`src/rtl/multicycle_ctrl.sv`:
```
// -----------------------------------------------------------------------------
// multicycle_ctrl
// Control FSM for a multi-cycle RV32I datapath. Instruction fetch and data
// access share one memory port. Every datapath select and strobe is decoded
// from the current state, the IR opcode, the branch comparison result and
// memory readiness.
//
// Ports
//   clk, reset        rising-edge clock, asynchronous active-high reset
//   opcode            IR[6:0]
//   branch_cond       funct3 comparison result (meaningful in EXEC)
//   mem_ready         memory completes the current access this cycle
//   pc_write          load PC at the clock edge
//   ir_write          load IR and old_pc
//   addr_sel          memory address: 0=PC, 1=ALUOut
//   mem_req, mem_we   memory request / write qualifier
//   alu_a_sel         00=rs1, 01=PC, 10=old_pc, 11=zero
//   alu_b_sel         00=rs2, 01=imm, 10=const 4
//   pc_src            00=ALU result, 01=ALUOut
//   wb_sel            00=ALUOut, 01=MDR, 10=link (old_pc+4)
//   reg_write         register file write
//   instr_retired     pulse on the final cycle of each instruction
//   state_out         FETCH=0 DECODE=1 EXEC=2 MEM=3 WB=4 HALT=5
//   halted, illegal, timeout   sticky status flags, cleared only by reset
//
// Memory handshake: a transfer happens in every cycle where mem_req and
// mem_ready are both 1. mem_req, addr_sel and mem_we come from the state
// register only, so once raised they hold until the cycle that sees
// mem_ready. mem_ready is ignored while mem_req is 0, and completion in the
// first request cycle is allowed.
// -----------------------------------------------------------------------------
module multicycle_ctrl #(
  parameter int unsigned TIMEOUT_CYCLES = 16
) (
  input  logic       clk,
  input  logic       reset,
  input  logic [6:0] opcode,
  input  logic       branch_cond,
  input  logic       mem_ready,
  output logic       pc_write,
  output logic       ir_write,
  output logic       addr_sel,
  output logic       mem_req,
  output logic       mem_we,
  output logic [1:0] alu_a_sel,
  output logic [1:0] alu_b_sel,
  output logic [1:0] pc_src,
  output logic [1:0] wb_sel,
  output logic       reg_write,
  output logic       instr_retired,
  output logic [2:0] state_out,
  output logic       halted,
  output logic       illegal,
  output logic       timeout
);

  typedef enum logic [2:0] {
    S_FETCH  = 3'd0,
    S_DECODE = 3'd1,
    S_EXEC   = 3'd2,
    S_MEM    = 3'd3,
    S_WB     = 3'd4,
    S_HALT   = 3'd5
  } state_t;

  localparam logic [6:0] OP_R      = 7'b0110011;
  localparam logic [6:0] OP_I      = 7'b0010011;
  localparam logic [6:0] OP_LOAD   = 7'b0000011;
  localparam logic [6:0] OP_STORE  = 7'b0100011;
  localparam logic [6:0] OP_BRANCH = 7'b1100011;
  localparam logic [6:0] OP_JAL    = 7'b1101111;
  localparam logic [6:0] OP_JALR   = 7'b1100111;
  localparam logic [6:0] OP_LUI    = 7'b0110111;
  localparam logic [6:0] OP_AUIPC  = 7'b0010111;
  localparam logic [6:0] OP_SYSTEM = 7'b1110011;

  // Value of the stall counter during the last allowed stalled cycle.
  localparam logic [7:0] TCNT_LAST = 8'(TIMEOUT_CYCLES - 1);

  state_t     state_q, state_d;
  logic [7:0] tcnt_q, tcnt_d;
  logic       halted_q, halted_d;
  logic       illegal_q, illegal_d;
  logic       timeout_q, timeout_d;

  // A stalled request cycle either keeps waiting or, on the last allowed
  // cycle, gives up. mem_ready in that same cycle takes priority.
  logic stall_expired;
  assign stall_expired = (tcnt_q == TCNT_LAST);

  always_ff @(posedge clk or posedge reset) begin
    if (reset) begin
      state_q   <= S_FETCH;
      tcnt_q    <= 8'd0;
      halted_q  <= 1'b0;
      illegal_q <= 1'b0;
      timeout_q <= 1'b0;
    end else begin
      state_q   <= state_d;
      tcnt_q    <= tcnt_d;
      halted_q  <= halted_d;
      illegal_q <= illegal_d;
      timeout_q <= timeout_d;
    end
  end

  always_comb begin
    state_d       = state_q;
    halted_d      = halted_q;
    illegal_d     = illegal_q;
    timeout_d     = timeout_q;
    pc_write      = 1'b0;
    ir_write      = 1'b0;
    addr_sel      = 1'b0;
    mem_req       = 1'b0;
    mem_we        = 1'b0;
    alu_a_sel     = 2'b00;
    alu_b_sel     = 2'b00;
    pc_src        = 2'b00;
    wb_sel        = 2'b00;
    reg_write     = 1'b0;
    instr_retired = 1'b0;

    // Outputs are gated while reset is held so an asynchronous reset
    // cancels any strobe in the cycle it arrives.
    if (!reset) begin
      unique case (state_q)
        S_FETCH: begin
          mem_req   = 1'b1;
          alu_a_sel = 2'b01;
          alu_b_sel = 2'b10;
          if (mem_ready) begin
            ir_write = 1'b1;
            pc_write = 1'b1;
            state_d  = S_DECODE;
          end else if (stall_expired) begin
            timeout_d = 1'b1;
            state_d   = S_HALT;
          end
        end

        S_DECODE: begin
          // old_pc + imm is latched in ALUOut as the branch/JAL target.
          alu_a_sel = 2'b10;
          alu_b_sel = 2'b01;
          unique case (opcode)
            OP_R, OP_I, OP_LOAD, OP_STORE, OP_BRANCH,
            OP_JAL, OP_JALR, OP_LUI, OP_AUIPC: state_d = S_EXEC;
            OP_SYSTEM: begin
              halted_d = 1'b1;
              state_d  = S_HALT;
            end
            default: begin
              illegal_d = 1'b1;
              state_d   = S_HALT;
            end
          endcase
        end

        S_EXEC: begin
          unique case (opcode)
            OP_R: state_d = S_WB;
            OP_I: begin
              alu_b_sel = 2'b01;
              state_d   = S_WB;
            end
            OP_LUI: begin
              alu_a_sel = 2'b11;
              alu_b_sel = 2'b01;
              state_d   = S_WB;
            end
            OP_AUIPC: begin
              alu_a_sel = 2'b10;
              alu_b_sel = 2'b01;
              state_d   = S_WB;
            end
            OP_LOAD, OP_STORE: begin
              alu_b_sel = 2'b01;
              state_d   = S_MEM;
            end
            OP_BRANCH: begin
              pc_write      = branch_cond;
              pc_src        = 2'b01;
              instr_retired = 1'b1;
              state_d       = S_FETCH;
            end
            OP_JAL: begin
              pc_write = 1'b1;
              pc_src   = 2'b01;
              state_d  = S_WB;
            end
            OP_JALR: begin
              // rs1 + imm straight from the ALU; the datapath clears bit 0.
              alu_b_sel = 2'b01;
              pc_write  = 1'b1;
              state_d   = S_WB;
            end
            default: begin
              // IR cannot change after DECODE; treat a surprise as illegal.
              illegal_d = 1'b1;
              state_d   = S_HALT;
            end
          endcase
        end

        S_MEM: begin
          mem_req  = 1'b1;
          addr_sel = 1'b1;
          mem_we   = (opcode == OP_STORE);
          if (mem_ready) begin
            if (opcode == OP_STORE) begin
              instr_retired = 1'b1;
              state_d       = S_FETCH;
            end else begin
              state_d = S_WB;
            end
          end else if (stall_expired) begin
            timeout_d = 1'b1;
            state_d   = S_HALT;
          end
        end

        S_WB: begin
          reg_write     = 1'b1;
          instr_retired = 1'b1;
          state_d       = S_FETCH;
          if (opcode == OP_LOAD) begin
            wb_sel = 2'b01;
          end else if (opcode == OP_JAL || opcode == OP_JALR) begin
            wb_sel = 2'b10;
          end
        end

        S_HALT: state_d = S_HALT;

        default: state_d = S_HALT;
      endcase
    end
  end

  // Counts consecutive stalled request cycles within one state.
  always_comb begin
    tcnt_d = 8'd0;
    if (mem_req && !mem_ready && (state_d == state_q)) begin
      tcnt_d = tcnt_q + 8'd1;
    end
  end

  assign state_out = state_q;
  assign halted    = halted_q;
  assign illegal   = illegal_q;
  assign timeout   = timeout_q;

endmodule

```
`config.mk`:
```
export PLATFORM = asap7
export DESIGN_NAME = multicycle_ctrl
export DESIGN_NICKNAME = d
export VERILOG_FILES = /design/src/rtl/multicycle_ctrl.sv
export SDC_FILE = /design/constraint.sdc
export NUM_CORES = 1
export LEC_CHECK = 0
export ABC_AREA = 1
export BUFFER_PORTS_ARGS = -buffer_cell BUFx2_ASAP7_75t_R
export CORE_MARGIN = 1.5
export CORE_UTILIZATION = 59
export CORNER = TC
export DETAILED_ROUTE_END_ITERATION = 10
export GPL_TIMING_DRIVEN = 0
export HOLD_SLACK_MARGIN = 6.0
export PLACE_DENSITY = 0.87
export SYNTH_ARGS = -nofsm -noshare
export SYNTH_HDL_FRONTEND = slang
export SYNTH_SLANG_ARGS = --single-unit
export TNS_END_PERCENT = 5
```
`constraint.sdc`:
```
# times in ps, capacitances in fF
create_clock -name clk -period 800 [get_ports clk]
set_input_delay 160 -clock clk [delete_from_list [all_inputs] [get_ports clk]]
set_output_delay 160 -clock clk [all_outputs]
set_load 0.5 [all_outputs]
```
# Word-level counts from Yosys, hierarchy flattened
# Index checks and enable logic that the tools add are counted.
# totals
reg_bits	14
latchBits	0
ram_bits	0
mem_bits_ro	0
in_bits	11
elab_cells	87
mem_count	0
# classes
add_sub_neg	1
n_mul	0
div	0
order_cmp	0
n_eq_ne	18
shift	0
mux	44
bitwise_logic	2
n_reduce_logical	17
# ops
op	count
equality test 7 bit, second input constant	4
2-to-1 mux 1 bit	22
equality test 7 x 6 -> 1 bit, second input constant	3
2-to-1 mux 3 bit	6
case mux 3 bit (5 select lines)	1
equality test 7 x 5 -> 1 bit, second input constant	2
2-to-1 mux 2 bit	6
case mux 2 bit (3 select lines)	2
OR reduction 6 bit	2
OR reduction 10 bit	1
case mux 3 bit (3 select lines)	1
OR reduction 9 bit	1
adder 8 x 1 -> 8 bit, second input constant	1
equality test 8 x 4 -> 1 bit, second input constant	1
2-to-1 mux 8 bit	1
AND reduction 4 bit	2
OR reduction 2 bit	4
equality test 7 x 2 -> 1 bit, second input constant	1
equality test 3 x 2 -> 1 bit, second input constant	2
case mux 1 bit (2 select lines)	3
inequality test 2 bit, second input constant	2
case mux 2 bit (2 select lines)	1
equality test 3 x 1 -> 1 bit, second input constant	1
equality test 3 bit	1
9 further kinds	11

# Longest topological paths before layout
# Gate-level depths: netlist of run 1.
# depth
word_depth	8
mapped_depth	9
depth_no_buf	8

# Worst setup path before layout of run 1
# No wires, ideal clock.
# synth_timing
kind	input -> output
startpoint	input port reset
endpoint	output port instr_retired
t_arrival_ps	306.8
required_time_ps	640.0
slack_ps	333.2
stages	7
cell_sequence	BUFx4f > INVx4 > NAND2x1 > OAI21x1 > AOI21x1 > NAND3x1 > NAND2x1
# synth_between
elab_chain_cells	1
# synth_rtl
element	line	source
start, declared	36	input logic reset,
2-to-1 mux 1 bit	126	if (!reset) begin
end, declared	50	output logic instr_retired,
# No other way between the ends.

# Worst setup path after layout of run 1
# layout_timing
startpoint	input port opcode[4]
endpoint	output port wb_sel[0]
# layout_between
elab_chain_cells	4
# layout_rtl
element	line	source
start, declared	37	input logic [6:0] opcode,
equality test 7 x 2 -> 1 bit	227	if (opcode == OP_LOAD) begin
2-to-1 mux 2 bit	227	
2-to-1 mux 2 bit	127	unique case (state_q)
2-to-1 mux 2 bit	126	
end, declared	48	output logic [1:0] wb_sel,
# No other way between the ends.

==> flow_summary.json, run 1 <==
{
  "status": "complete, no violations",
  "io_buffer_count": 29,
  "final_common_cell": "BUFx2_ASAP7_75t_R",
  "layout_worst_path_cycle_share": 0.654,
  "nets": 197,
  "starting_density": 0.628,
  "hold_viol_final": 0,
  "cellPowerDensity_mw_per_mm2": 3780,
  "route.vias.total": 1329,
  "dieArea_sq_um": 75.8,
  "detail_route.wirelength_um": 347,
  "postCtsHoldBufs": 0,
  "placement_rows": 20,
  "post-cts-setup-buffer-count": 0,
  "syn-mean-instance-area_sq_um": 0.138,
  "cts.clk_slew.worst_paths_ps": 26,
  "synth_top_flop_cell": "DFFASRHQNx1_ASAP7_75t_R",
  "die-width_um": 8.71,
  "critPathBufInv": 3,
  "timing_max_transition_violations_final": 0,
  "totalNegativeSetupSlack_ps": 0,
  "synthesis.instances": 139,
  "crit_path_cell_trace": "BUFx2 -> INVx2 -> NAND3x1 -> AOI21x1 -> NOR3x1 -> AOI21x1 -> NAND3x1 -> NOR2x1 -> BUFx2",
  "synthDominantCellAreaShare": 0.276,
  "critical_path_cell_with_the_highest_stage_delay": "NAND3x1_ASAP7_75t_R",
  "synth.top_cells.by_area": "DFFASRHQNx1_ASAP7_75t_R (28%), NOR3x2_ASAP7_75t_R (12%), NAND2x1_ASAP7_75t_R (5.5%)",
  "area.sequential_sq_um": 5.31,
  "ant_nets": 0,
  "final_design_instance_area_without_fill_sq_um": 23.5,
  "yosysUniqueCellTypes": 37,
  "core_sq_um": 30.6,
  "global_route.overflow_total": 0,
  "area_after_detailed_placement_sq_um": 23.1,
  "drtPass1Iterations": 2,
  "grt_start_max_net_pins": 23,
  "mostFrequentLayoutCells": "BUFx2_ASAP7_75t_R (33), INVx1_ASAP7_75t_R (19), DFFASRHQNx1_ASAP7_75t_R (14), TIEHIx1_ASAP7_75t_R (14), NAND2x1_ASAP7_75t_R (12)",
  "synth-seq-cells": 14,
  "place_hpwl_um": 292,
  "crit_path_end_kind": "output pin",
  "routabilityCongestion": 0.511,
  "floorplan.die.height_um": 8.71,
  "path_delay_family": "simple AND/OR/NAND/NOR gates",
  "final_critical_period_ps": 523,
  "grt_first_pass_wirelength_um": 591,
  "timing.setup.critical_path_class": "in2out",
  "cpPeakStageDelay_ps": 30,
  "insertion_delay_ps": 43,
  "detailroute.wirelength.m4_um": 42,
  "cts_buffers": 3,
  "pin_count": 32,
  "tritoncts_clock_tree": "built",
  "synth_sequential_area_ratio": 0.276,
  "critPathArrivalTime_ps": 363,
  "worstPathMaxFanout": 5,
  "peakVddDrop_mv": 2.69,
  "fillCellCount": 158,
  "postSynth.asyncResetShare": 1.00,
  "worst-slew-pin-transition_ps": 63.7,
  "wl_per_cell_um": 1.54,
  "max-clock-path-buffers": 2,
  "max_freq_ghz": 1.91,
  "clockRootBuffer": "BUFx2_ASAP7_75t_R",
  "first_global_vias": 1323,
  "post_cts_resized": 0,
  "grt_setup_unrepaired": "no",
  "cp-start-kind": "primary input",
  "number_of_max_cap_violations": 0,
  "yosys.area.top_type": "DFFASRHQNx1_ASAP7_75t_R",
  "route.detailed.drc": 0,
  "routedLengthm2_um": 122,
  "wl_m3_um": 164,
  "gr-usage-all-layers": 0.0597,
  "drive_above_1_share": 0.411,
  "cts_max_level": 1,
  "n_antenna_cell": 0,
  "synth-warning-count": 1,
  "slew_headroom": 0.801,
  "critical_path_rt_ps": 640,
  "multi_input_comb_area_sq_um": 12.0,
  "drt_iter0_markers": 8,
  "register_to_register_setup_slack_ps": 513,
  "post_drt_via_cell_ratio": 5.91,
  "final.setup_skew_ps": 2.96,
  "holdCritPathClass": "reg2reg",
  "clock_sinks": 14,
  "finalSetupViolations": 0,
  "area_growth_from_synthesis_to_final_layout_pct": 22.1,
  "syn-cell-area_sq_um": 19.2,
  "leakage_nw": 17.5
}
==> Yosys cell counts (2+ instances only) <==
| master | instances |
|---|---|
| AND2x2_ASAP7_75t_R | 5 |
| AND2x4_ASAP7_75t_R | 3 |
| AND3x1_ASAP7_75t_R | 5 |
| AND3x2_ASAP7_75t_R | 2 |
| AND4x1_ASAP7_75t_R | 2 |
| AOI211x1_ASAP7_75t_R | 2 |
| AOI21x1_ASAP7_75t_R | 8 |
| AOI22x1_ASAP7_75t_R | 2 |
| DFFASRHQNx1_ASAP7_75t_R | 14 |
| INVx1_ASAP7_75t_R | 19 |
| INVx2_ASAP7_75t_R | 2 |
| INVx3_ASAP7_75t_R | 3 |
| NAND2x1_ASAP7_75t_R | 12 |
| NAND2x2_ASAP7_75t_R | 3 |
| NAND3x1_ASAP7_75t_R | 2 |
| NOR2x1_ASAP7_75t_R | 10 |
| NOR2x2_ASAP7_75t_R | 2 |
| NOR3x1_ASAP7_75t_R | 2 |
| NOR3x2_ASAP7_75t_R | 8 |
| OA21x2_ASAP7_75t_R | 2 |
| OAI21x1_ASAP7_75t_R | 7 |
| OR3x1_ASAP7_75t_R | 5 |
| XNOR2x2_ASAP7_75t_R | 4 |
| XOR2x2_ASAP7_75t_R | 2 |
==> metrics by stage <==
| step | power (mW) | setup slack, ps | hold slack, ps | utilization | std cells |
|---|---|---|---|---|---|
| 6_report | 0.0886 | 277 | 54.6 | 0.767 | 225 |
| 3_5_place_dp | 0.0742 | 279 | 56.6 | 0.754 | 221 |
| 3_3_place_gp | 0.0735 | 283 | 55.5 | 0.754 | 221 |
| 5_1_grt | 0.0925 | 269 | 56.9 | 0.767 | 225 |
| 2_1_floorplan | 0.0636 | 333 | 53.7 | - | 152 |
| 4_1_cts | 0.0891 | 278 | 55.6 | 0.767 | 225 |
==> final timing paths <==
| path | start | endpoint | cells after the start |
|---|---|---|---|
| worst min-delay path | timeout | timeout | 1 |
| max in group asynchronous | reset | tcnt_q[2] | 2 |
| worst max-delay path | opcode[4] | wb_sel[0] | 9 |
| worst min register to register | timeout | timeout | 1 |
| worst max register to register | tcnt_q[0] | tcnt_q[3] | 9 |
| min in group asynchronous | reset | state_out[1] | 2 |
==> where the power goes <==
part           internal, mW  total (mW)  switching [mW]
sequential           0.0173      0.0211         0.00378
combinational        0.0207      0.0526          0.0319
clock               0.00802      0.0150         0.00694
total                0.0460      0.0886          0.0426
==> registers in the layout, summed over array words and instances (netlist names) <==
name and flops:
illegal 1, state_out 3, timeout 1, tcnt_q 8, halted 1
==> worst reg2reg max path, stage by stage, from the launching register on <==
cell,delay [ps]
DFFASRHQNx1_ASAP7_75t_R,76
NOR2x2_ASAP7_75t_R,24
NAND2x2_ASAP7_75t_R,19
NOR2x2_ASAP7_75t_R,17
NAND2x2_ASAP7_75t_R,23
AOI21x1_ASAP7_75t_R,13
OAI21x1_ASAP7_75t_R,30
AOI21x1_ASAP7_75t_R,25
BUFx12f_ASAP7_75t_R,30
NOR3x2_ASAP7_75t_R,14
==> routing by layer <==
layer | vias to the layer above | GRT usage | part of all wire
M1 | 522 | - | -
M2 | 717 | 0.118 | 0.35
M3 | 72 | 0.112 | 0.47
M4 | 18 | 0.0304 | 0.12
M5 | 0 | 0.0330 | 0.052
M6 | 0 | 0 | 0
M7 | - | 0 | 0
==> kinds of logic after synthesis <==
logic type | count (synthesis) | share of synthesized area
AOI/OAI and AO/OA | 26 | 0.165
other | 2 | 0.00455
DFF | 14 | 0.276
and+or+nand+nor | 62 | 0.411
xor gates and xnor gates | 6 | 0.0500
buffers and inverters | 29 | 0.0940
==> layout make-up <==
class                           count  area share
Tie cell                           15      0.0280
Sequential cell                    14       0.226
Buffer                              3      0.0193
Inverter                           26      0.0578
Multi-Input combinational cell     94       0.512
Timing Repair Buffer               29      0.0901
Tap cell                           40      0.0497
Clock buffer                        4      0.0168
(Power assumes the default switching activity.)
==> inputs of run 2 (changes only) <==
--- a/config.mk
+++ b/config.mk
@@ -8,12 +8,12 @@
 export ABC_AREA = 1
 export BUFFER_PORTS_ARGS = -buffer_cell BUFx2_ASAP7_75t_R
 export CORE_MARGIN = 1.5
-export CORE_UTILIZATION = 59
+export CORE_UTILIZATION = 50
 export CORNER = TC
 export DETAILED_ROUTE_END_ITERATION = 10
 export GPL_TIMING_DRIVEN = 0
 export HOLD_SLACK_MARGIN = 6.0
-export PLACE_DENSITY = 0.87
+export PLACE_DENSITY = 0.79
 export SYNTH_ARGS = -nofsm -noshare
 export SYNTH_HDL_FRONTEND = slang
 export SYNTH_SLANG_ARGS = --single-unit
==> constraint.sdc (replaced) <==
# times in ps, capacitances in fF
create_clock -name clk -period 450 [get_ports clk]
set_input_delay 90 -clock clk [delete_from_list [all_inputs] [get_ports clk]]
set_output_delay 90 -clock clk [all_outputs]
set_load 0.5 [all_outputs]
==> run 2 against run 1 <==
- critical path depth shrank 1
- via count shrank 1.4%
- largest power group unchanged
- wire length grew 1.4%
- count of clock-buffer cells in the layout is the same
- global-route usage shrank 0.64 points
- sequential share of layout area shrank 0.11 points
- flip-flop and latch count is the same
- largest cell class unchanged
- worst hold slack lost 0.15 ps
- clock power grew 75%
- combinational power grew 77%
- sequential power grew 78%
==> flow_summary.json, run 2 (synthesis gave the netlist of run 1 again) <==
{
  "status": "complete, no violations",
  "ant_nets": 0,
  "die-width_um": 9.20,
  "post-cts-setup-buffer-count": 0,
  "routabilityCongestion": 0.543,
  "totalNegativeSetupSlack_ps": 0,
  "worst-slew-pin-transition_ps": 63.5,
  "io_buffer_count": 29,
  "grt_start_max_net_pins": 23,
  "post_drt_via_cell_ratio": 5.72,
  "floorplan.die.height_um": 9.20,
  "finalSetupViolations": 0,
  "layout_worst_path_cycle_share": 0.888,
  "dieArea_sq_um": 84.7,
  "clock_sinks": 14,
  "critPathArrivalTime_ps": 309,
  "place_hpwl_um": 306,
  "tritoncts_clock_tree": "built",
  "final.setup_skew_ps": 2.99,
  "n_antenna_cell": 0,
  "insertion_delay_ps": 42,
  "crit_path_end_kind": "output pin",
  "area_after_detailed_placement_sq_um": 23.2,
  "critical_path_rt_ps": 360,
  "worstPathMaxFanout": 5,
  "grt_setup_unrepaired": "no",
  "share_seq_of_total_power": 0.239,
  "finalWorstSetupSlack_ps": 50.6,
  "place_inst": 225,
  "gr-usage-all-layers": 0.0533,
  "dpl_worst_slack_ps": 69.8,
  "area_growth_from_synthesis_to_final_layout_pct": 22.7,
  "wl_per_cell_um": 1.54,
  "post_cts_resized": 0,
  "cts.clk_slew.worst_paths_ps": 26,
  "timing_max_transition_violations_final": 0,
  "starting_density": 0.526,
  "max_freq_ghz": 2.50,
  "final_common_cell": "BUFx2_ASAP7_75t_R",
  "proportion_of_total_power_due_to_net_switching": 0.478,
  "peakVddDrop_mv": 1.88,
  "clockRootBuffer": "BUFx2_ASAP7_75t_R",
  "power_switching_uw": 74.9,
  "pin_count": 32,
  "number_of_flip_flops_under_the_largest_register_name": 8,
  "final_critical_period_ps": 399,
  "route.vias.total": 1310,
  "number_of_max_cap_violations": 0,
  "power.total_uw": 157,
  "share_clk_of_total_power": 0.167,
  "hold_viol_final": 0,
  "drive_above_1_share": 0.411,
  "cellPowerDensity_mw_per_mm2": 6640,
  "global_route.overflow_total": 0,
  "largest_register": "tcnt_q",
  "slew_headroom": 0.802,
  "finalNonFillerCells": 229,
  "cts_max_level": 1,
  "postCtsHoldBufs": 0,
  "placement_rows": 22,
  "drt_iter0_markers": 13,
  "route.detailed.drc": 0,
  "leakage_nw": 17.5,
  "share_comb_of_total_power": 0.593,
  "holdCritPathClass": "reg2reg",
  "first_global_vias": 1341,
  "drtPass1Iterations": 2,
  "cts_buffers": 3,
  "grt_first_pass_wirelength_um": 599,
  "design_internal_power_uw": 81.7,
  "mostFrequentLayoutCells": "BUFx2_ASAP7_75t_R (33), INVx1_ASAP7_75t_R (19), DFFASRHQNx1_ASAP7_75t_R (14), TIEHIx1_ASAP7_75t_R (14), NAND2x1_ASAP7_75t_R (12)",
  "core_sq_um": 36.6,
  "max-clock-path-buffers": 2,
  "timing.setup.critical_path_class": "reg2out",
  "detail_route.wirelength_um": 352,
  "cp-start-kind": "register",
  "nets": 197,
  "final_design_instance_area_without_fill_sq_um": 23.6
}
-- run 2: routing by layer --
metal	routed length, um	track usage	vias to the layer above
M1	-	-	520
M2	123	0.108	696
M3	172	0.106	80
M4	46	0.0255	14
M5	10	0.0206	0
M6	0	0	0
M7	0	0	-
-- run 2: path summary, 6_finish.rpt --
| check | from | end | slack, ps | depth (start not counted) |
|---|---|---|---|---|
| max | state_out[1] | wb_sel[0] | 51 | 8 |
| min | halted | halted | 54 | 1 |
| max reg2reg | tcnt_q[0] | tcnt_q[3] | 167 | 9 |
| min reg2reg | halted | halted | 54 | 1 |
| max in group asynchronous | reset | tcnt_q[5] | 368 | 2 |
| min in group asynchronous | reset | state_out[1] | 57 | 2 |
-- run 2: layout make-up --
cell class	count	area, sq um
well taps	44	1.28
multi-input cells	94	12.0
inverters	26	1.36
repair buffers	29	2.11
flip-flops and latches	14	5.31
clock buffers	4	0.394
plain buffers	3	0.452
tie cells	15	0.656
fillers	200	13.0
-- run 2: critical path, stage by stage (launching register included) --
cell and delay [ps]:
DFFASRHQNx1_ASAP7_75t_R 82, INVx3_ASAP7_75t_R 18, AND3x2_ASAP7_75t_R 39, OAI21x1_ASAP7_75t_R 14, AOI21x1_ASAP7_75t_R 16, OAI21x1_ASAP7_75t_R 22, NAND3x1_ASAP7_75t_R 37, NOR2x1_ASAP7_75t_R 16
BUFx2_ASAP7_75t_R 21
-- run 2: metrics by stage --
| step | hold WS, ps | utilization |
|---|---|---|
| floorplan | 53.7 | - |
| global placement | 55.1 | 0.634 |
| detailed placement | 55.9 | 0.634 |
| CTS | 54.9 | 0.645 |
| global route | 55.4 | 0.645 |
| finish | 54.5 | 0.645 |
-- run 2: power groups by stage --
stage / Combinational [mW] / Clock, mW / Sequential, mW
CTS: 0.0941 / 0.0266 / 0.0375
finish: 0.0930 / 0.0262 / 0.0375
global placement: 0.0928 / 0 / 0.0382
floorplan: 0.0754 / 0 / 0.0376
global route: 0.0979 / 0.0285 / 0.0378
detailed placement: 0.0937 / 0 / 0.0384
